This design was run with a modified .lib file in place of the original IHP SG13G2 PDK's. Gate delays, capacitances and power were changed (see the excerpt below), so these are not the results of the original IHP SG13G2. The PDK's .lef, .gds and wire RC files are unchanged.

==> src/rtl/nubus_pkg.sv <==
// nubus_pkg: shared types and constants for the NuBus slave controller.
//   state_t      - slave FSM states
//   ST_*         - status codes driven on TM during ACK (logical polarity)
//   SLOT_PREFIX  - high nibble of standard slot space (Fs000000-FsFFFFFF)
//   byte_strobe  - one-hot byte lane enable for a byte transfer
package nubus_pkg;

  typedef enum logic [1:0] {
    S_IDLE   = 2'd0,
    S_WDATA  = 2'd1,
    S_ACCESS = 2'd2,
    S_RESP   = 2'd3
  } state_t;

  localparam logic [1:0] ST_DONE  = 2'b00;
  localparam logic [1:0] ST_ERR   = 2'b01;
  localparam logic [1:0] ST_TMO   = 2'b10;
  localparam logic [1:0] ST_RETRY = 2'b11;  // reserved, never issued

  localparam logic [3:0] SLOT_PREFIX = 4'hF;

  function automatic logic [3:0] byte_strobe(input logic [1:0] lane);
    return 4'b0001 << lane;
  endfunction

endpackage

==> src/rtl/nubus_slave_decode.sv <==
// nubus_slave_decode: combinational address decode for the NuBus slave.
//   ad        in  32  address phase AD, logical polarity
//   tm0       in  1   TM0 (1 = byte transfer), logical polarity
//   id        in  4   slot ID, logical polarity
//   hit       out 1   address belongs to this card
//   super_hit out 1   hit was in super-slot space
//   addr      out 28  local byte address
//   wstrb     out 4   byte lane enables
//   size_err  out 1   unsupported size (block transfer encoding)
module nubus_slave_decode
  import nubus_pkg::*;
#(
  parameter int unsigned SUPER_EN = 1
) (
  input  logic [31:0] ad,
  input  logic        tm0,
  input  logic [3:0]  id,
  output logic        hit,
  output logic        super_hit,
  output logic [27:0] addr,
  output logic [3:0]  wstrb,
  output logic        size_err
);

  logic std_hit;
  logic sup_hit;

  always_comb begin
    std_hit = (ad[31:24] == {SLOT_PREFIX, id});
    // Slot IDs 0 and F have no super-slot region: 0 is unused and F would
    // overlap the standard slot space prefix.
    sup_hit = (SUPER_EN != 0) && (ad[31:28] == id) &&
              (id != SLOT_PREFIX) && (id != 4'h0);
    hit       = std_hit | sup_hit;
    super_hit = sup_hit;
    addr      = sup_hit ? ad[27:0] : {4'h0, ad[23:0]};

    size_err = 1'b0;
    wstrb    = 4'b0000;
    if (tm0) begin
      wstrb = byte_strobe(ad[1:0]);
    end else begin
      case (ad[1:0])
        2'b11:   wstrb = 4'b1111;
        2'b00:   wstrb = 4'b0011;
        2'b10:   wstrb = 4'b1100;
        default: size_err = 1'b1;  // 01 encodes a block transfer
      endcase
    end
  end

endmodule

==> src/rtl/nubus_slave.sv <==
// nubus_slave: NuBus responder for the test card.
//   clkn, reset                  NuBus clock (posedge), async active-high reset
//   nub_startn/ackn/tmn/adn/idn  active-low bus inputs
//   ack_o, tm_o, tm_oe           ACK strobe and TM status (logical polarity)
//   ad_o, ad_oe                  read data (logical polarity) and enable
//   mem_*                        local access request / response
//   busy_o                       transaction in progress
//   dbg_state                    current FSM state
//
// Local handshake: mem_valid rises on entry to ACCESS and holds mem_addr,
// mem_write, mem_wstrb, mem_wdata stable until a cycle in which mem_ready=1
// (mem_rdata/mem_err are sampled in that cycle) or the wait budget expires;
// mem_valid is low in the following cycle either way.
module nubus_slave
  import nubus_pkg::*;
#(
  parameter int unsigned SUPER_EN = 1,
  parameter int unsigned MAX_WAIT = 14,
  parameter int unsigned CNT_W    = 8
) (
  input  logic        clkn,
  input  logic        reset,
  input  logic        nub_startn,
  input  logic        nub_ackn,
  input  logic [1:0]  nub_tmn,
  input  logic [31:0] nub_adn,
  input  logic [3:0]  nub_idn,
  output logic        ack_o,
  output logic [1:0]  tm_o,
  output logic        tm_oe,
  output logic [31:0] ad_o,
  output logic        ad_oe,
  output logic        mem_valid,
  output logic        mem_write,
  output logic        mem_super,
  output logic [27:0] mem_addr,
  output logic [3:0]  mem_wstrb,
  output logic [31:0] mem_wdata,
  input  logic        mem_ready,
  input  logic        mem_err,
  input  logic [31:0] mem_rdata,
  output logic        busy_o,
  output state_t      dbg_state
);

  localparam logic [CNT_W-1:0] LAST_WAIT = CNT_W'(MAX_WAIT - 1);

  logic        start;
  logic        ack;
  logic [1:0]  tm;
  logic [31:0] ad;
  logic [3:0]  id;

  assign start = ~nub_startn;
  assign ack   = ~nub_ackn;
  assign tm    = ~nub_tmn;
  assign ad    = ~nub_adn;
  assign id    = ~nub_idn;

  logic        dec_hit;
  logic        dec_super;
  logic [27:0] dec_addr;
  logic [3:0]  dec_wstrb;
  logic        dec_size_err;

  nubus_slave_decode #(.SUPER_EN(SUPER_EN)) u_decode (
    .ad        (ad),
    .tm0       (tm[0]),
    .id        (id),
    .hit       (dec_hit),
    .super_hit (dec_super),
    .addr      (dec_addr),
    .wstrb     (dec_wstrb),
    .size_err  (dec_size_err)
  );

  state_t           state;
  logic [CNT_W-1:0] wait_cnt;

  assign busy_o    = (state != S_IDLE);
  assign dbg_state = state;

  // All RESP outputs are loaded on the transition into RESP so they are
  // registered and valid for exactly the one RESP cycle.
  always_ff @(posedge clkn or posedge reset) begin
    if (reset) begin
      state     <= S_IDLE;
      wait_cnt  <= '0;
      ack_o     <= 1'b0;
      tm_o      <= 2'b00;
      tm_oe     <= 1'b0;
      ad_o      <= 32'h0;
      ad_oe     <= 1'b0;
      mem_valid <= 1'b0;
      mem_write <= 1'b0;
      mem_super <= 1'b0;
      mem_addr  <= 28'h0;
      mem_wstrb <= 4'h0;
      mem_wdata <= 32'h0;
    end else begin
      case (state)
        S_IDLE: begin
          // start & ack together is an attention cycle, not a transaction.
          if (start && !ack && dec_hit) begin
            mem_addr  <= dec_addr;
            mem_super <= dec_super;
            mem_write <= ~tm[1];
            mem_wstrb <= dec_wstrb;
            if (dec_size_err) begin
              state <= S_RESP;
              ack_o <= 1'b1;
              tm_oe <= 1'b1;
              tm_o  <= ST_ERR;
              ad_oe <= tm[1];
              ad_o  <= 32'h0;
            end else if (!tm[1]) begin
              state <= S_WDATA;
            end else begin
              state     <= S_ACCESS;
              mem_valid <= 1'b1;
              wait_cnt  <= '0;
            end
          end
        end

        S_WDATA: begin
          mem_wdata <= ad;
          mem_valid <= 1'b1;
          wait_cnt  <= '0;
          state     <= S_ACCESS;
        end

        S_ACCESS: begin
          if (mem_ready) begin
            mem_valid <= 1'b0;
            state     <= S_RESP;
            ack_o     <= 1'b1;
            tm_oe     <= 1'b1;
            tm_o      <= mem_err ? ST_ERR : ST_DONE;
            ad_oe     <= ~mem_write;
            ad_o      <= (mem_err || mem_write) ? 32'h0 : mem_rdata;
          end else if (wait_cnt == LAST_WAIT) begin
            // This is the MAX_WAIT-th cycle without ready: give up.
            mem_valid <= 1'b0;
            state     <= S_RESP;
            ack_o     <= 1'b1;
            tm_oe     <= 1'b1;
            tm_o      <= ST_TMO;
            ad_oe     <= ~mem_write;
            ad_o      <= 32'h0;
          end else begin
            wait_cnt <= wait_cnt + 1'b1;
          end
        end

        S_RESP: begin
          ack_o <= 1'b0;
          tm_oe <= 1'b0;
          tm_o  <= 2'b00;
          ad_oe <= 1'b0;
          ad_o  <= 32'h0;
          state <= S_IDLE;
        end

        default: state <= S_IDLE;
      endcase
    end
  end

endmodule
==> config.mk <==
export PLATFORM = ihp-sg13g2
export DESIGN_NAME = nubus_slave
export DESIGN_NICKNAME = d
export VERILOG_FILES = /design/src/rtl/nubus_pkg.sv /design/src/rtl/nubus_slave_decode.sv /design/src/rtl/nubus_slave.sv
export SDC_FILE = /design/constraint.sdc
export NUM_CORES = 1
export LEC_CHECK = 0
export BUFFER_PORTS_ARGS = -buffer_cell sg13g2_buf_4
export CAP_MARGIN = 20
export CELL_PAD_IN_SITES_DETAIL_PLACEMENT = 0
export CELL_PAD_IN_SITES_GLOBAL_PLACEMENT = 2
export CORE_MARGIN = 17
export CORE_UTILIZATION = 35
export CTS_BUF_LIST = sg13g2_buf_2 sg13g2_buf_4 sg13g2_buf_8
export CTS_CLUSTER_SIZE = 7
export DETAILED_ROUTE_END_ITERATION = 7
export LIB_FILES = /design/modified/sg13g2_stdcell_typ_1p20V_25C.lib
export PLACE_DENSITY_LB_ADDON = 0.1
export SETUP_SLACK_MARGIN = 0.15
export SLEW_MARGIN = 20
export SYNTH_ARGS = -nofsm -noshare
export SYNTH_HDL_FRONTEND = slang
export SYNTH_SLANG_ARGS = --single-unit
==> constraint.sdc <==
create_clock -name clkn -period 3.35 [get_ports clkn]
set_input_delay 0.335 -clock clkn [delete_from_list [all_inputs] [get_ports clkn]]
set_output_delay 0.335 -clock clkn [all_outputs]
set_load 0.01 [all_outputs]
==> ihp-sg13g2_excerpts/config.mk <==
# Some lines of ihp-sg13g2/config.mk
# The design's config.mk overrides what is set with ?=.
export DONT_USE_CELLS += \
sg13g2_lgcp_1 \
sg13g2_sighold \
sg13g2_slgcp_1 \
sg13g2_dfrbp_2
export MIN_ROUTING_LAYER    ?= Metal2
export MAX_ROUTING_LAYER    ?= Metal5
==> ihp-sg13g2_excerpts/tech.lef <==
# Some lines of ihp-sg13g2/lef/sg13g2_tech.lef
LAYER Metal2
  TYPE ROUTING ;
  DIRECTION VERTICAL ;
  PITCH 0.48 ;
  WIDTH 0.20 ;
END Metal2
LAYER Metal3
  TYPE ROUTING ;
  DIRECTION HORIZONTAL ;
  PITCH 0.42 ;
  WIDTH 0.20 ;
END Metal3
LAYER Metal4
  TYPE ROUTING ;
  DIRECTION VERTICAL ;
  PITCH 0.48 ;
  WIDTH 0.20 ;
END Metal4
LAYER Metal5
  TYPE ROUTING ;
  DIRECTION HORIZONTAL ;
  PITCH 0.42 ;
  WIDTH 0.20 ;
END Metal5
# Some lines of ihp-sg13g2/lef/sg13g2_stdcell.lef
SITE CoreSite
  CLASS CORE ;
  SIZE 0.48 BY 3.78 ;
END CoreSite
==> ihp-sg13g2_excerpts/setRC.tcl <==
# Some lines of ihp-sg13g2/setRC.tcl
# kohm/um and pF/um, for estimates until the routed wires are extracted.
set_layer_rc -layer Metal2 -resistance 2.53519E-03 -capacitance 1.69121E-04
set_layer_rc -layer Metal3 -resistance 1.54329E-03 -capacitance 1.82832E-04
set_layer_rc -layer Metal4 -resistance 6.31424E-04 -capacitance 1.66454E-04
set_layer_rc -layer Metal5 -resistance 6.84051E-04 -capacitance 8.57431E-05
set_wire_rc -signal -resistance 2.07259E-03 -capacitance 1.73072E-04
set_wire_rc -clock -resistance 2.48603E-03 -capacitance 1.44812E-04
==> ihp-sg13g2_excerpts/modified/cells.lib <==
/* Modified .lib (not the original IHP SG13G2 values) */
/* Excerpt of the modified library that the flow read. It holds, for a selection of cell families,
   the type with the most instances after synthesis of run 1. Some cells of the worst setup path
   after synthesis of run 1 are included. Delay tables are given for some arcs of that path, cut to
   the rows and columns near its slews and loads. Of an arc's conditions, only those that set its
   delay on the path are kept. The other tables are samples, cut to their first index points.
   Everything else is left out. */
/* /design/modified/sg13g2_stdcell_typ_1p20V_25C.lib (modified) */
library (sg13g2_stdcell_typ_1p20V_25C) {
  delay_model : table_lookup;
  capacitive_load_unit (1,pf);
  leakage_power_unit : "1pW";
  time_unit : "1ns";
  voltage_unit : "1V";
  nom_voltage : 1.2;
  power_lut_template (POWER_7x7ds1) {
    variable_1 : input_transition_time;
    variable_2 : total_output_net_capacitance;
  }
  lu_table_template (TIMING_DELAY_7x7ds1) {
    variable_1 : input_net_transition;
    variable_2 : total_output_net_capacitance;
  }
  power_lut_template (passive_POWER_7x1ds1) {
    variable_1 : input_transition_time;
  }
  cell (sg13g2_a21oi_1) {
    area : 9.072;
    cell_leakage_power : 135.083;
    pin (Y) {
      direction : "output";
      function : "!((A1*A2)+B1)";
      max_capacitance : 0.3;
    }
    pin (A1) {
      direction : "input";
      capacitance : 0.00256183;
      rise_capacitance : 0.00253803;
      fall_capacitance : 0.00258563;
    }
    pin (A2) {
      direction : "input";
      capacitance : 0.00259207;
      rise_capacitance : 0.00263145;
      fall_capacitance : 0.00255269;
    }
    pin (B1) {
      direction : "input";
      capacitance : 0.00244655;
      rise_capacitance : 0.00250648;
      fall_capacitance : 0.00238662;
    }
  }
  cell (sg13g2_a21oi_2) {
    area : 14.5152;
    pin (Y) {
      direction : "output";
      function : "!((A1*A2)+B1)";
      max_capacitance : 0.6;
      timing () {
        related_pin : "A2";
        timing_sense : negative_unate;
        timing_type : combinational;
        cell_rise (TIMING_DELAY_7x7ds1) {
          index_1 ("0.0186, 0.0966, 0.174");
          index_2 ("0.001, 0.0468");
          values ( \
            "0.044366, 0.161579", \
            "0.0683373, 0.190405", \
            "0.0822455, 0.214621" \
          );
        }
      }
    }
    pin (A1) {
      direction : "input";
      capacitance : 0.00494108;
      rise_capacitance : 0.00489439;
      fall_capacitance : 0.00498777;
    }
    pin (A2) {
      direction : "input";
      capacitance : 0.00516824;
      rise_capacitance : 0.00524566;
      fall_capacitance : 0.00509082;
    }
    pin (B1) {
      direction : "input";
      capacitance : 0.00479409;
      rise_capacitance : 0.0049144;
      fall_capacitance : 0.00467378;
    }
  }
  cell (sg13g2_and3_1) {
    area : 12.7008;
    cell_leakage_power : 131.996;
    pin (X) {
      direction : "output";
      function : "(A*B*C)";
      max_capacitance : 0.3;
      timing () {
        related_pin : "A";
        timing_sense : positive_unate;
        timing_type : combinational;
        cell_rise (TIMING_DELAY_7x7ds1) {
          index_1 ("0.0186, 0.0966");
          index_2 ("0.001, 0.0234");
          values ( \
            "0.0773143, 0.142337", \
            "0.104662, 0.170123" \
          );
        }
      }
    }
    pin (A) {
      direction : "input";
      capacitance : 0.00251036;
      rise_capacitance : 0.00250331;
      fall_capacitance : 0.0025174;
    }
    pin (B) {
      direction : "input";
      capacitance : 0.00248927;
      rise_capacitance : 0.00253096;
      fall_capacitance : 0.00244757;
    }
    pin (C) {
      direction : "input";
      capacitance : 0.00249726;
      rise_capacitance : 0.00255084;
      fall_capacitance : 0.00244367;
    }
  }
  cell (sg13g2_buf_1) {
    area : 7.2576;
    cell_leakage_power : 174.301;
    pin (X) {
      direction : "output";
      function : "A";
      max_capacitance : 0.3;
    }
    pin (A) {
      direction : "input";
      capacitance : 0.00219549;
      rise_capacitance : 0.00222395;
      fall_capacitance : 0.00216703;
    }
  }
  cell (sg13g2_buf_8) {
    area : 23.5872;
    pin (X) {
      direction : "output";
      function : "A";
      max_capacitance : 2.4;
      timing () {
        related_pin : "A";
        timing_sense : positive_unate;
        timing_type : combinational;
        cell_rise (TIMING_DELAY_7x7ds1) {
          index_1 ("0.0966, 0.174, 0.3294");
          index_2 ("0.001, 0.1872, 0.312");
          values ( \
            "0.0843107, 0.150926, 0.190272", \
            "0.106448, 0.17483, 0.214092", \
            "0.13846, 0.210858, 0.249802" \
          );
        }
      }
    }
    pin (A) {
      direction : "input";
      capacitance : 0.00830881;
      rise_capacitance : 0.00844758;
      fall_capacitance : 0.00817004;
    }
  }
  cell (sg13g2_dfrbpq_1) {
    area : 48.9888;
    cell_leakage_power : 393.097;
    pin (Q) {
      direction : "output";
      function : "IQ";
      max_capacitance : 0.3;
      timing () {
        related_pin : "CLK";
        timing_sense : non_unate;
        timing_type : rising_edge;
        cell_rise (TIMING_DELAY_7x7ds1) {
          index_1 ("0.0186, 0.0966, 0.174");
          index_2 ("0.001, 0.0234");
          values ( \
            "0.143807, 0.203832", \
            "0.178372, 0.238926", \
            "0.201988, 0.26243" \
          );
        }
      }
    }
    pin (CLK) {
      direction : "input";
      capacitance : 0.00279738;
      rise_capacitance : 0.00299904;
      fall_capacitance : 0.0025621;
      internal_power () {
        rise_power (passive_POWER_7x1ds1) {
          index_1 ("0.0186, 0.0966");
          values ( \
            "0.0111573, 0.0107671" \
          );
        }
      }
    }
    pin (D) {
      direction : "input";
      capacitance : 0.00143382;
      rise_capacitance : 0.00142363;
      fall_capacitance : 0.00144402;
    }
    pin (RESET_B) {
      direction : "input";
      capacitance : 0.00513753;
      rise_capacitance : 0.00514756;
      fall_capacitance : 0.00512916;
    }
    ff (IQ,IQN) {
      clear : "RESET_B'";
      clocked_on : "CLK";
      next_state : "D";
    }
  }
  cell (sg13g2_inv_1) {
    area : 5.4432;
    cell_leakage_power : 62.3732;
    pin (Y) {
      direction : "output";
      function : "!(A)";
      max_capacitance : 0.3;
      timing () {
        related_pin : "A";
        timing_sense : negative_unate;
        timing_type : combinational;
        cell_rise (TIMING_DELAY_7x7ds1) {
          index_1 ("0.0186, 0.0966");
          index_2 ("0.001, 0.0234");
          values ( \
            "0.0162461, 0.0670686", \
            "0.0314684, 0.100629" \
          );
        }
      }
    }
    pin (A) {
      direction : "input";
      capacitance : 0.00212191;
      rise_capacitance : 0.00216021;
      fall_capacitance : 0.00208363;
    }
  }
  cell (sg13g2_mux2_1) {
    area : 18.144;
    cell_leakage_power : 256.193;
    pin (X) {
      direction : "output";
      function : "(!S*A0)+(S*A1)";
      max_capacitance : 0.3;
      timing () {
        related_pin : "A0";
        timing_sense : positive_unate;
        timing_type : combinational;
        cell_rise (TIMING_DELAY_7x7ds1) {
          index_1 ("0.0186, 0.0966");
          index_2 ("0.001, 0.0234, 0.039");
          values ( \
            "0.0474351, 0.0898365, 0.116489", \
            "0.068758, 0.111359, 0.138069" \
          );
        }
      }
    }
    pin (A0) {
      direction : "input";
      capacitance : 0.00272494;
      rise_capacitance : 0.00276655;
      fall_capacitance : 0.00268332;
    }
    pin (A1) {
      direction : "input";
      capacitance : 0.00282692;
      rise_capacitance : 0.00286836;
      fall_capacitance : 0.00278547;
    }
    pin (S) {
      direction : "input";
      capacitance : 0.0049493;
      rise_capacitance : 0.00499466;
      fall_capacitance : 0.00490395;
    }
  }
  cell (sg13g2_nand2_1) {
    area : 7.2576;
    cell_leakage_power : 93.4324;
    pin (Y) {
      direction : "output";
      function : "!(A*B)";
      max_capacitance : 0.3;
      timing () {
        related_pin : "A";
        timing_sense : negative_unate;
        timing_type : combinational;
        cell_rise (TIMING_DELAY_7x7ds1) {
          index_1 ("0.0186, 0.0966, 0.174");
          index_2 ("0.001, 0.0234, 0.039");
          values ( \
            "0.0124949, 0.0477732, 0.0715528", \
            "0.0240381, 0.0712321, 0.0958601", \
            "0.0297986, 0.0898194, 0.117389" \
          );
        }
      }
      internal_power () {
        related_pin : "B";
        rise_power (POWER_7x7ds1) {
          index_1 ("0.0186, 0.0966, 0.174");
          index_2 ("0.001, 0.0234");
          values ( \
            "0.00266623, 0.00286789", \
            "0.00245771, 0.00268182", \
            "0.00261673, 0.00259753" \
          );
        }
      }
    }
    pin (A) {
      direction : "input";
      capacitance : 0.00193357;
      rise_capacitance : 0.00196152;
      fall_capacitance : 0.00190563;
    }
    pin (B) {
      direction : "input";
      capacitance : 0.00199534;
      rise_capacitance : 0.00207434;
      fall_capacitance : 0.00191633;
    }
  }
  cell (sg13g2_nor2_1) {
    area : 7.2576;
    cell_leakage_power : 74.6312;
    pin (Y) {
      direction : "output";
      function : "!(A+B)";
      max_capacitance : 0.3;
    }
    pin (A) {
      direction : "input";
      capacitance : 0.00301027;
      rise_capacitance : 0.00298206;
      fall_capacitance : 0.00303849;
    }
    pin (B) {
      direction : "input";
      capacitance : 0.00288987;
      rise_capacitance : 0.00296284;
      fall_capacitance : 0.00281689;
    }
  }
  cell (sg13g2_nor2b_1) {
    area : 9.072;
    pin (Y) {
      direction : "output";
      function : "!(A+!B_N)";
      max_capacitance : 0.3;
      timing () {
        related_pin : "B_N";
        timing_sense : positive_unate;
        timing_type : combinational;
        cell_rise (TIMING_DELAY_7x7ds1) {
          index_1 ("0.0186, 0.0966");
          index_2 ("0.001, 0.0234");
          values ( \
            "0.0639826, 0.180847", \
            "0.0938318, 0.210917" \
          );
        }
      }
    }
    pin (A) {
      direction : "input";
      capacitance : 0.00289425;
      rise_capacitance : 0.00296741;
      fall_capacitance : 0.00282108;
    }
    pin (B_N) {
      direction : "input";
      capacitance : 0.00224327;
      rise_capacitance : 0.00227317;
      fall_capacitance : 0.00221338;
    }
  }
  cell (sg13g2_nor3_2) {
    area : 16.3296;
    pin (Y) {
      direction : "output";
      function : "!(A+B+C)";
      max_capacitance : 0.6;
      timing () {
        related_pin : "A";
        timing_sense : negative_unate;
        timing_type : combinational;
        cell_rise (TIMING_DELAY_7x7ds1) {
          index_1 ("0.0186, 0.0966, 0.174");
          index_2 ("0.001, 0.0468, 0.078");
          values ( \
            "0.0621402, 0.244317, 0.366528", \
            "0.0844525, 0.268665, 0.391319", \
            "0.0976998, 0.288011, 0.4107" \
          );
        }
      }
    }
    pin (A) {
      direction : "input";
      capacitance : 0.00570209;
      rise_capacitance : 0.00563697;
      fall_capacitance : 0.00576722;
    }
    pin (B) {
      direction : "input";
      capacitance : 0.00569428;
      rise_capacitance : 0.00569265;
      fall_capacitance : 0.00569591;
    }
    pin (C) {
      direction : "input";
      capacitance : 0.00551613;
      rise_capacitance : 0.00568572;
      fall_capacitance : 0.00534653;
    }
  }
  cell (sg13g2_o21ai_1) {
    area : 9.072;
    cell_leakage_power : 145.636;
    pin (Y) {
      direction : "output";
      function : "!((A1+A2)*B1)";
      max_capacitance : 0.3;
      timing () {
        related_pin : "A2";
        timing_sense : negative_unate;
        timing_type : combinational;
        cell_fall (TIMING_DELAY_7x7ds1) {
          index_1 ("0.0186, 0.0966");
          index_2 ("0.001, 0.0234");
          values ( \
            "0.0357834, 0.121642", \
            "0.0569347, 0.153554" \
          );
        }
      }
      internal_power () {
        related_pin : "B1";
        rise_power (POWER_7x7ds1) {
          index_1 ("0.0186, 0.0966, 0.174");
          index_2 ("0.001, 0.0234, 0.039");
          values ( \
            "0.00252016, 0.0032844, 0.00327306", \
            "0.00229194, 0.00293317, 0.00299116", \
            "0.00251259, 0.00271791, 0.00292082" \
          );
        }
      }
    }
    pin (A1) {
      direction : "input";
      capacitance : 0.00256238;
      rise_capacitance : 0.00263278;
      fall_capacitance : 0.00249198;
    }
    pin (A2) {
      direction : "input";
      capacitance : 0.00253886;
      rise_capacitance : 0.00268093;
      fall_capacitance : 0.00239678;
    }
    pin (B1) {
      direction : "input";
      capacitance : 0.00243932;
      rise_capacitance : 0.00250771;
      fall_capacitance : 0.00237093;
    }
  }
  cell (sg13g2_or3_1) {
    area : 12.7008;
    cell_leakage_power : 124.361;
    pin (X) {
      direction : "output";
      function : "(A+B+C)";
      max_capacitance : 0.3;
      timing () {
        related_pin : "A";
        timing_sense : positive_unate;
        timing_type : combinational;
        cell_rise (TIMING_DELAY_7x7ds1) {
          index_1 ("0.0186, 0.0966, 0.174");
          index_2 ("0.001, 0.0234, 0.039");
          values ( \
            "0.0419617, 0.0859281, 0.11434", \
            "0.0685373, 0.11276, 0.141146", \
            "0.0866053, 0.131538, 0.159899" \
          );
        }
      }
    }
    pin (A) {
      direction : "input";
      capacitance : 0.00262017;
      rise_capacitance : 0.00263086;
      fall_capacitance : 0.0026095;
    }
    pin (B) {
      direction : "input";
      capacitance : 0.00255291;
      rise_capacitance : 0.00259002;
      fall_capacitance : 0.00251579;
    }
    pin (C) {
      direction : "input";
      capacitance : 0.00242711;
      rise_capacitance : 0.00252438;
      fall_capacitance : 0.00232985;
    }
  }
  cell (sg13g2_xor2_1) {
    area : 14.5152;
    cell_leakage_power : 144.157;
    pin (X) {
      direction : "output";
      function : "(A^B)";
      max_capacitance : 0.3;
      timing () {
        related_pin : "A";
        timing_sense : positive_unate;
        timing_type : combinational;
        when : "!B";
        cell_fall (TIMING_DELAY_7x7ds1) {
          index_1 ("0.0186, 0.0966");
          index_2 ("0.001, 0.0234");
          values ( \
            "0.0701255, 0.119352", \
            "0.0932656, 0.143303" \
          );
        }
      }
    }
    pin (A) {
      direction : "input";
      capacitance : 0.00563036;
      rise_capacitance : 0.00569738;
      fall_capacitance : 0.00556334;
    }
    pin (B) {
      direction : "input";
      capacitance : 0.0050329;
      rise_capacitance : 0.00511243;
      fall_capacitance : 0.00495336;
    }
  }
}
Results with the modified .lib:
[Word-level counts from Yosys, hierarchy flattened]
Index checks and enable logic that the tools add are counted.
Word-level totals
  flip-flop bits (word level): 113
  output and inout port bits: 107
  logic and storage cells: 99
Operators by class
  add/sub/neg operators: 1
  equality and inequality tests: 16
  shift-type cells: 1
  muxes and demuxes: 45
  bitwise gates (word level): 7
  reduce and logical (&&, ||, !) cells: 17
Operator list (number)
  $mux W32: 5
  $pmux W32 S3: 1
  $mux W8: 5
  $not A32 Y32: 1
  $mux W28: 1
  $pmux W8 S3: 1
  $mux W2: 9
  $mux W1: 16
  $ne A2 B2 Y1 const B: 6
  $pmux W4 S3: 1
  $pmux W1 S3: 3
  $add A8 B1 Y8 const B: 1
  $eq A2 B2 Y1 const B: 4
  $eq A8 B4 Y1 const B: 1
  $eq A8 B8 Y1: 1
  $pmux W2 S4: 1
  $pmux W2 S3: 1
  $reduce_and A6 Y1: 1
  $reduce_bool A3 Y1: 2
  $reduce_and A5 Y1: 1
  $eq A4 B4 Y1: 1
  $logic_and A1 B1 Y1: 4
  $logic_not A2 Y1: 2
  $mux W4: 1
  14 further kinds: 17

[Longest topological paths before layout]
Gate-level depths: netlist of run 1.
  depth in word-level cells: 8
  depth in mapped cells: 9
  gate-level depth less buffers: 6

[Cells and area by module]
A second synthesis of run 1 with hierarchy kept.
Unflattened totals
  cell total of the unflattened synthesis: 516
  area, all modules: 9244.1 sq um
Modules (own cells, without submodules)
  nubus_slave: times used 1, cells an instance 461, area an instance 8736.1 sq um, sequential area each 5535.7 sq um
  nubus_slave_decode: times used 1, cells an instance 55, area an instance 508.0 sq um, sequential area each 0.0 sq um

[Least setup slack after synthesis of run 1]
No wires, ideal clock.
  path kind: input to register
  start: in nub_adn[31]
  end: reg ad_o[0]
  setup time: 0.111 ns
  arrival time: 1.021 ns
  setup slack: 2.218 ns
  stages: 7
  cells stage by stage: xor2_1 nor3_2 nor2b_1 o21ai_1 a21oi_2 buf_8 o21ai_1
Between the ends
  word-level cells in the longest chain between the ends: 8
Ends and longest elaborated chain
  from (decl): line nubus_slave.sv:26  | input logic [31:0] nub_adn,
  $not A32 Y32 *: line nubus_slave.sv:57  | assign ad = ~nub_adn;
  $eq A4 B4 Y1: line nubus_slave_decode.sv:32  | sup_hit = (SUPER_EN != 0) && (ad[31:28] == id) &&
  $logic_and A1 B1 Y1: line nubus_slave_decode.sv:32
  $logic_and A1 B1 Y1: line nubus_slave_decode.sv:33  | (id != SLOT_PREFIX) && (id != 4'h0);
  $or A1 B1 Y1 *: line nubus_slave_decode.sv:34  | hit = std_hit | sup_hit;
  $logic_and A1 B1 Y1 *: line nubus_slave.sv:104  | if (start && !ack && dec_hit) begin
  $ne A2 B2 Y1 (no source line) *
  $reduce_and A4 Y1 (no source line) *
  to (signal assigned): line nubus_slave.sv:141  | ad_o <= (mem_err || mem_write) ? 32'h0 : mem_rdata;
  to (decl): line nubus_slave.sv:31  | output logic [31:0] ad_o,
Every way passes the cells marked *; elsewhere a longest branch is shown, timed or not.
A chain may end at the register's enable or synchronous reset.

[Final worst setup path of run 1]
  start: reg state[0] (netlist: dbg_state[0])
  end: reg wait_cnt[3]
Between the ends
  word-level cells in the longest chain between the ends: 3
Ends and longest elaborated chain
  from (decl): line nubus_slave.sv:77  | state_t state;
  from (signal assigned): line nubus_slave.sv:87  | state <= S_IDLE;
  from (signal assigned): line nubus_slave.sv:110  | state <= S_RESP;
  from (signal assigned): line nubus_slave.sv:117  | state <= S_WDATA;
  $eq A2 B2 Y1, or another cell as far along: line nubus_slave.sv:101  | case (state)
  $ne A2 B2 Y1 (no source line) / $reduce_bool A3 Y1 (equally long branches)
  $reduce_and A6 Y1 (no source line)
  to (signal assigned): line nubus_slave.sv:152  | wait_cnt <= wait_cnt + 1'b1;
  to (decl): line nubus_slave.sv:78  | logic [CNT_W-1:0] wait_cnt;
Several ways; a longest one is shown, not always the timed one.

[Cells and area after synthesis of run 1, for the excerpt's cell types]
Instances and area
  dfrbpq_1: number 113, total area 5535.7 sq um
  nand2_1: number 103, total area 747.5 sq um
  o21ai_1: number 100, total area 907.2 sq um
  inv_1: number 44, total area 239.5 sq um
  buf_1: number 16, total area 116.1 sq um
  nor2_1: number 16, total area 116.1 sq um
  a21oi_1: number 14, total area 127.0 sq um
  xor2_1: number 7, total area 101.6 sq um
  nor2b_1: number 5, total area 45.4 sq um
  buf_8: number 3, total area 70.8 sq um
  mux2_1: number 3, total area 54.4 sq um
  and3_1: number 2, total area 25.4 sq um
  or3_1: number 2, total area 25.4 sq um
  nor3_2: number 1, total area 16.3 sq um
  a21oi_2: number 1, total area 14.5 sq um
  other types (17): number 57, total area 636.7 sq um
  all cells: number 487, total area 8779.7 sq um

[Worst setup path after synthesis of run 1, arc by arc]
No wires, ideal clock.
Start of the path
  path kind: input to register
  arrival at the input port: 0.3350 ns
Arc by arc
  xor2_1: pins A->X, edges fall->fall, slew at the input 0.0000 ns, fanout 1, output load 0.0058 pF, arc delay 0.0750 ns, arrival at the output 0.4100 ns
  nor3_2: pins A->Y, edges fall->rise, slew at the input 0.0416 ns, fanout 3, output load 0.0082 pF, arc delay 0.0974 ns, arrival at the output 0.5074 ns
  nor2b_1: pins B_N->Y, edges rise->rise, slew at the input 0.0800 ns, fanout 2, output load 0.0053 pF, arc delay 0.1098 ns, arrival at the output 0.6172 ns
  o21ai_1: pins A1->Y, edges rise->fall, slew at the input 0.0604 ns, fanout 4, output load 0.0149 pF, arc delay 0.1114 ns, arrival at the output 0.7286 ns
  a21oi_2: pins A2->Y, edges fall->rise, slew at the input 0.0974 ns, fanout 5, output load 0.0307 pF, arc delay 0.1477 ns, arrival at the output 0.8763 ns
  buf_8: pins A->X, edges rise->rise, slew at the input 0.1341 ns, fanout 10, output load 0.0268 pF, arc delay 0.1044 ns, arrival at the output 0.9807 ns
  o21ai_1: pins A2->Y, edges rise->fall, slew at the input 0.0289 ns, fanout 1, output load 0.0014 pF, arc delay 0.0403 ns, arrival at the output 1.0210 ns
At the end point
  arrival time: 1.0210 ns
  data required time: 3.2394 ns
  setup slack: 2.2184 ns

Results with the modified .lib:
==> flow_summary.toml, run 1 <==
[clock_network]
postCtsHoldBufs = 0
cts_max_path_buffers = 3
htreeDepth = 5
cts_made_buffers = 49
postCtsResizedCells = 0
clkTransAtPathRegs_ps = 20
cts_root_buffer = "buf_8"
post-cts-setup-buffer-count = 0
insertion_delay_ps = 260
cts_tree = "built"
clkSinkCount = 113

[floorplanning]
num_io_pins = 183
rows = 41
die_y_um = 192
nWellTaps = 0
dieArea_um2 = 37000
start_util = 0.359
die_w_um = 192
core_um2 = 24500

[routing]
ant_nets = 0
firstDrtPassIters = 4
first_iter_violations = 136
avgRoutedWirePerCell_um = 27.7
num_vias = 4162
drc = 0
via_per_inst = 5.48
routed_wl_um = 21100

[power_and_ir_drop]
p_leak_nw = 973
p_per_area_nw_per_um2 = 501
ir_worst_vdd_mv = 6.19

[worst_hold_path]
hold_path.class = "in2reg"

[sta]
rsz0062_at_grt = "false"
worstMarginPinSlew_ps = 312
drv_fanout = 1
fin_skew_ps = 4.33
tns_ps = 0
fin_crit_sh = 0.416
slew_viol_final = 0
setup_viol = 0
maxSlewHeadroom = 0.876
timing.hold.ws_ps = 199
min_period_ps = 1390
hold_violations = 0
layout_setup_ws_ps = 1960
max_freq_mhz = 718

[final_layout]
final_core_utilization = 0.525
n_antenna_cell = 0
layout_common_cells = "buf_4, dfrbpq_1, nand2_1"
drive_gt1_frac = 0.331
fin_nets = 822
syn2layout_area_growth_pct = 46.2
final_common_cell = "buf_4"

[grt]
grt_max_degree = 17
grt_pass1_wl_um = 32300
antenna_found_initial = 0
grt_usage = 0.0777
grt_overflow = 0
grt_pass1_vias = 4642

[synth]
muxShareOfSynthArea = 0.00847
yosysTopAreaCellShare = 0.631
yosysSeqAreaShare = 0.631
synth_area_per_cell_um2 = 18.0
synth.net_count = 563
syn-cell-area_um2 = 8780
synth_xor_area_frac = 0.0132
synth_compound_area_frac = 0.146
synth_seq_cells = 113
synth_simple_gate_area_share = 0.146
synthTopCellsByArea = "dfrbpq_1, o21ai_1, nand2_1"
synth.distinct_cells = 32
syn_inst = 487
synth_top_area_cell = "dfrbpq_1"
ys_warn_count = 1
synth_comb_area_leader = "simple AND/OR/NAND/NOR gates"

[flow_run]
drv_cap = 0

[placed_design]
dp_hpwl_um = 16700
gp_congestion = 0.552
dp_slack_ps = 1670
port_buffers = 182

[critical_path]
crit_fanout = 8
worstPathArrival_ps = 1550
crit_required_ps = 3500
critical_path_class = "reg2reg"
cp-start-kind = "flip-flop"
end_kind = "flip-flop"

[status]
outcome = "complete, but fails checks"
violations = "fanout limit"
power by group:
| group | internal (mW) | switching [mW] |
|---|---|---|
| sequential | 2.47 | 0.159 |
| clock | 1.83 | 0.483 |
| combinational | 0.939 | 0.543 |
| total | 5.24 | 1.19 |
layer usage:
metal / wire [um] / vias to the layer above / global-route usage
Metal1: - / 2245 / -
Metal2: 11700 / 1894 / 0.193
Metal3: 9300 / 23 / 0.125
Metal4: 82 / 0 / 0
Metal5: 0 / - / 0
metrics by stage:
| step | power [mW] | std cells | cell area (um2) |
|---|---|---|---|
| after global routing | 6.69 | 759 | 12800 |
| after detailed placement | 4.15 | 695 | 11500 |
| after global placement | 4.14 | 695 | 11500 |
| after floorplan | 3.21 | 487 | 8780 |
| after CTS | 6.49 | 759 | 12800 |
| final | 6.43 | 759 | 12800 |
Yosys cell counts:
cell type / n
dfrbpq_1: 113
nand2_1: 103
o21ai_1: 100
inv_1: 44
buf_1: 16
nor2_1: 16
a21oi_1: 14
a21o_1: 13
nor3_1: 11
xor2_1: 7
a22oi_1: 5
buf_2: 5
nor2b_1: 5
nand2b_1: 4
buf_8: 3
mux2_1: 3
nand3_1: 3
nand3b_1: 3
and2_1: 2
and3_1: 2
nand4_1: 2
nor4_1: 2
or3_1: 2
a21oi_2: 1
a221oi_1: 1
buf_4: 1
mux2_2: 1
nand2b_2: 1
nor3_2: 1
nor4_2: 1
or2_1: 1
xnor2_1: 1
cells by family (layout without fill, tap and decap cells):
| family | after synthesis | count (layout) |
|---|---|---|
| compound gates | 134 | 134 |
| xor+xnor | 8 | 8 |
| buf+inv | 69 | 341 |
| flops | 113 | 113 |
| mux | 4 | 4 |
| simple gates | 159 | 159 |
worst paths after layout:
path	slack (ps)	cells past startpoint	end	start
worst max-delay path	1960	9	wait_cnt[3]	dbg_state[0]
worst min-delay path	200	3	ad_o[17]	mem_rdata[17]
worst max register to register	1960	9	wait_cnt[3]	dbg_state[0]
worst min register to register	240	2	mem_wdata[11]	mem_wdata[11]
max in group asynchronous	2210	6	mem_addr[10]	reset
min in group asynchronous	320	2	ad_o[16]	reset
critical path, stage by stage (launching register included):
cell      delay, ps
dfrbpq_1        190
buf_1           140
nand2b_1         90
buf_1           130
nor2_1          220
a22oi_1         110
a21o_1          140
buf_1           120
o21ai_1         100
o21ai_1          50
sequential cells by signal, summed over array words and instances, names as in the netlist:
register	count
mem_addr	28
ad_o	32
ad_oe	1
dbg_state	2
tm_oe	1
wait_cnt	8
mem_super	1
mem_write	1
mem_wstrb	4
tm_o	2
mem_valid	1
mem_wdata	32
layout make-up:
class	count	area, um2
inverter	44	240
multi-input combinational	305	2760
clock buffer	64	1290
timing repair buffer	233	3010
sequential	113	5540
fill	1416	11600
Power figures use the tool's default switching activity.
==> inputs of run 2 (changes only) <==
Settings changed: CORE_UTILIZATION 35 to 30.
Clock period 3.35 ns to 1.2 ns, I/O delays scaled along.
Results with the modified .lib:
==> run 2 against run 1 <==
  * The run still ends with fanout limit unresolved
  * Setup slack got worse by 1700 ps
  * Sequential power grew to 2.8 times the previous value
  * Wire length increased by 8.4%
  * Critical endpoint is now mem_addr[9]
==> flow_summary.toml, run 2 (synthesis results as in run 1) <==
[grt]
grt_overflow = 0
grt_pass1_vias = 4891
grt_pass1_wl_um = 34600
antenna_found_initial = 0
grt_usage = 0.0733
grt_max_degree = 17

[clock_network]
cts_root_buffer = "buf_8"
clkSinkCount = 113
cts_tree = "built"
insertion_delay_ps = 260
clkTransAtPathRegs_ps = 20
cts_max_path_buffers = 3
cts_made_buffers = 49
htreeDepth = 5

[placed_design]
gp_congestion = 0.511
dp_slack_ps = 50.6
dp_hpwl_um = 17500
dpl_cell_area_um2 = 11800
dp_cells = 713
port_buffers = 182

[routing]
first_iter_violations = 184
ant_nets = 0
firstDrtPassIters = 4
via_per_inst = 5.33
metal2Wirelength_um = 12300
routed_wl_um = 22800
num_vias = 4500
route.metal3.wl_um = 10400
metal4WireLength_um = 133
drc = 0
avgRoutedWirePerCell_um = 27.0
top_layer = "Metal4"

[final_layout]
final_common_cell = "buf_4"
n_antenna_cell = 0
drive_gt1_frac = 0.334
fin_area_um2 = 14200
fin_nets = 908
syn2layout_area_growth_pct = 61.5
final_core_utilization = 0.500
reg.largest.list = "ad_o: 32 flops, mem_wdata: 32 flops, mem_addr: 28 flops"
final_cells = 845
layout_common_cells = "buf_4, dfrbpq_1, nand2_1"

[sta]
min_period_ps = 978
fin_skew_ps = 3.47
hold_violations = 0
fin_crit_sh = 0.815
drv_fanout = 1
layout_setup_ws_ps = 222
max_freq_mhz = 1020
rsz0062_at_grt = "true"
worstMarginPinSlew_ps = 234
slew_viol_final = 0
setup_viol = 0
maxSlewHeadroom = 0.907
timing.hold.ws_ps = 28.7
tns_ps = 0

[floorplanning]
core_um2 = 28300
rows = 44
nWellTaps = 0
dieArea_um2 = 42100
start_util = 0.310
die_w_um = 205
die_y_um = 205
num_io_pins = 183

[critical_path]
critical_path_class = "reg2reg"
end_kind = "flip-flop"
worstPathArrival_ps = 1120
crit_fanout = 8
cp-start-kind = "flip-flop"
crit_required_ps = 1340

[worst_hold_path]
hold_path.class = "in2reg"

[power_and_ir_drop]
ir_worst_vdd_mv = 30.2
p_leak_nw = 1200
p_per_area_nw_per_um2 = 1310
finalPower_mw = 18.5

[status]
violations = "fanout limit"
outcome = "complete, but fails checks"

[flow_run]
drv_cap = 0
run 2: cell types whose count changed in the layout (fill, tap and decap cells not counted), sizes merged:
cell / change
dlygate4sd3: +62
buf: +24
run 2: final timing paths:
check / from / to / slack [ps] / cells past startpoint
setup / recovery: dbg_state[0] / mem_addr[9] / 220 / 8
hold / removal: nub_adn[0] / mem_wdata[0] / 30 / 2
setup reg to reg: dbg_state[0] / mem_addr[9] / 220 / 8
hold reg to reg: mem_wdata[10] / mem_wdata[10] / 240 / 2
max in group asynchronous: reset / ad_o[31] / 750 / 4
min in group asynchronous: reset / mem_wdata[2] / 140 / 3
run 2: repair_timing:
action                                  4_1_cts  5_1_grt
gates cloned                                  0        0
pin swaps                                     0        4
hold endpoints to repair                     84        0
setup buffers                                 0        6
endpoints found under the setup margin        2       53
resized for setup                             1       15
hold buffers                                 62        0
run 2: power breakdown:
part | switching [mW] | internal, mW
clock network | 1.39 | 5.12
logic | 1.56 | 3.05
registers | 0.487 | 6.90
total | 3.44 | 15.1
run 2: routing by layer:
| layer | GRT usage | up-vias |
|---|---|---|
| Metal5 | 0 | - |
| Metal4 | 0 | 0 |
| Metal3 | 0.120 | 41 |
| Metal2 | 0.180 | 2047 |
| Metal1 | - | 2412 |
run 2: area by class of cell:
| type | count | area (um2) |
|---|---|---|
| Fill cell | 1636 | 14200 |
| Sequential cell | 113 | 5540 |
| Timing Repair Buffer | 319 | 4340 |
| Multi-Input combinational cell | 305 | 2760 |
| Clock buffer | 64 | 1290 |
| Inverter | 44 | 245 |
run 2: worst max-delay path: stages (launching register included):
cell and delay (ps):
dfrbpq_2 190, buf_2 80, or2_1 90, nor2_1 60, o21ai_1 90, buf_8 100
buf_4 80, buf_4 80, o21ai_1 90
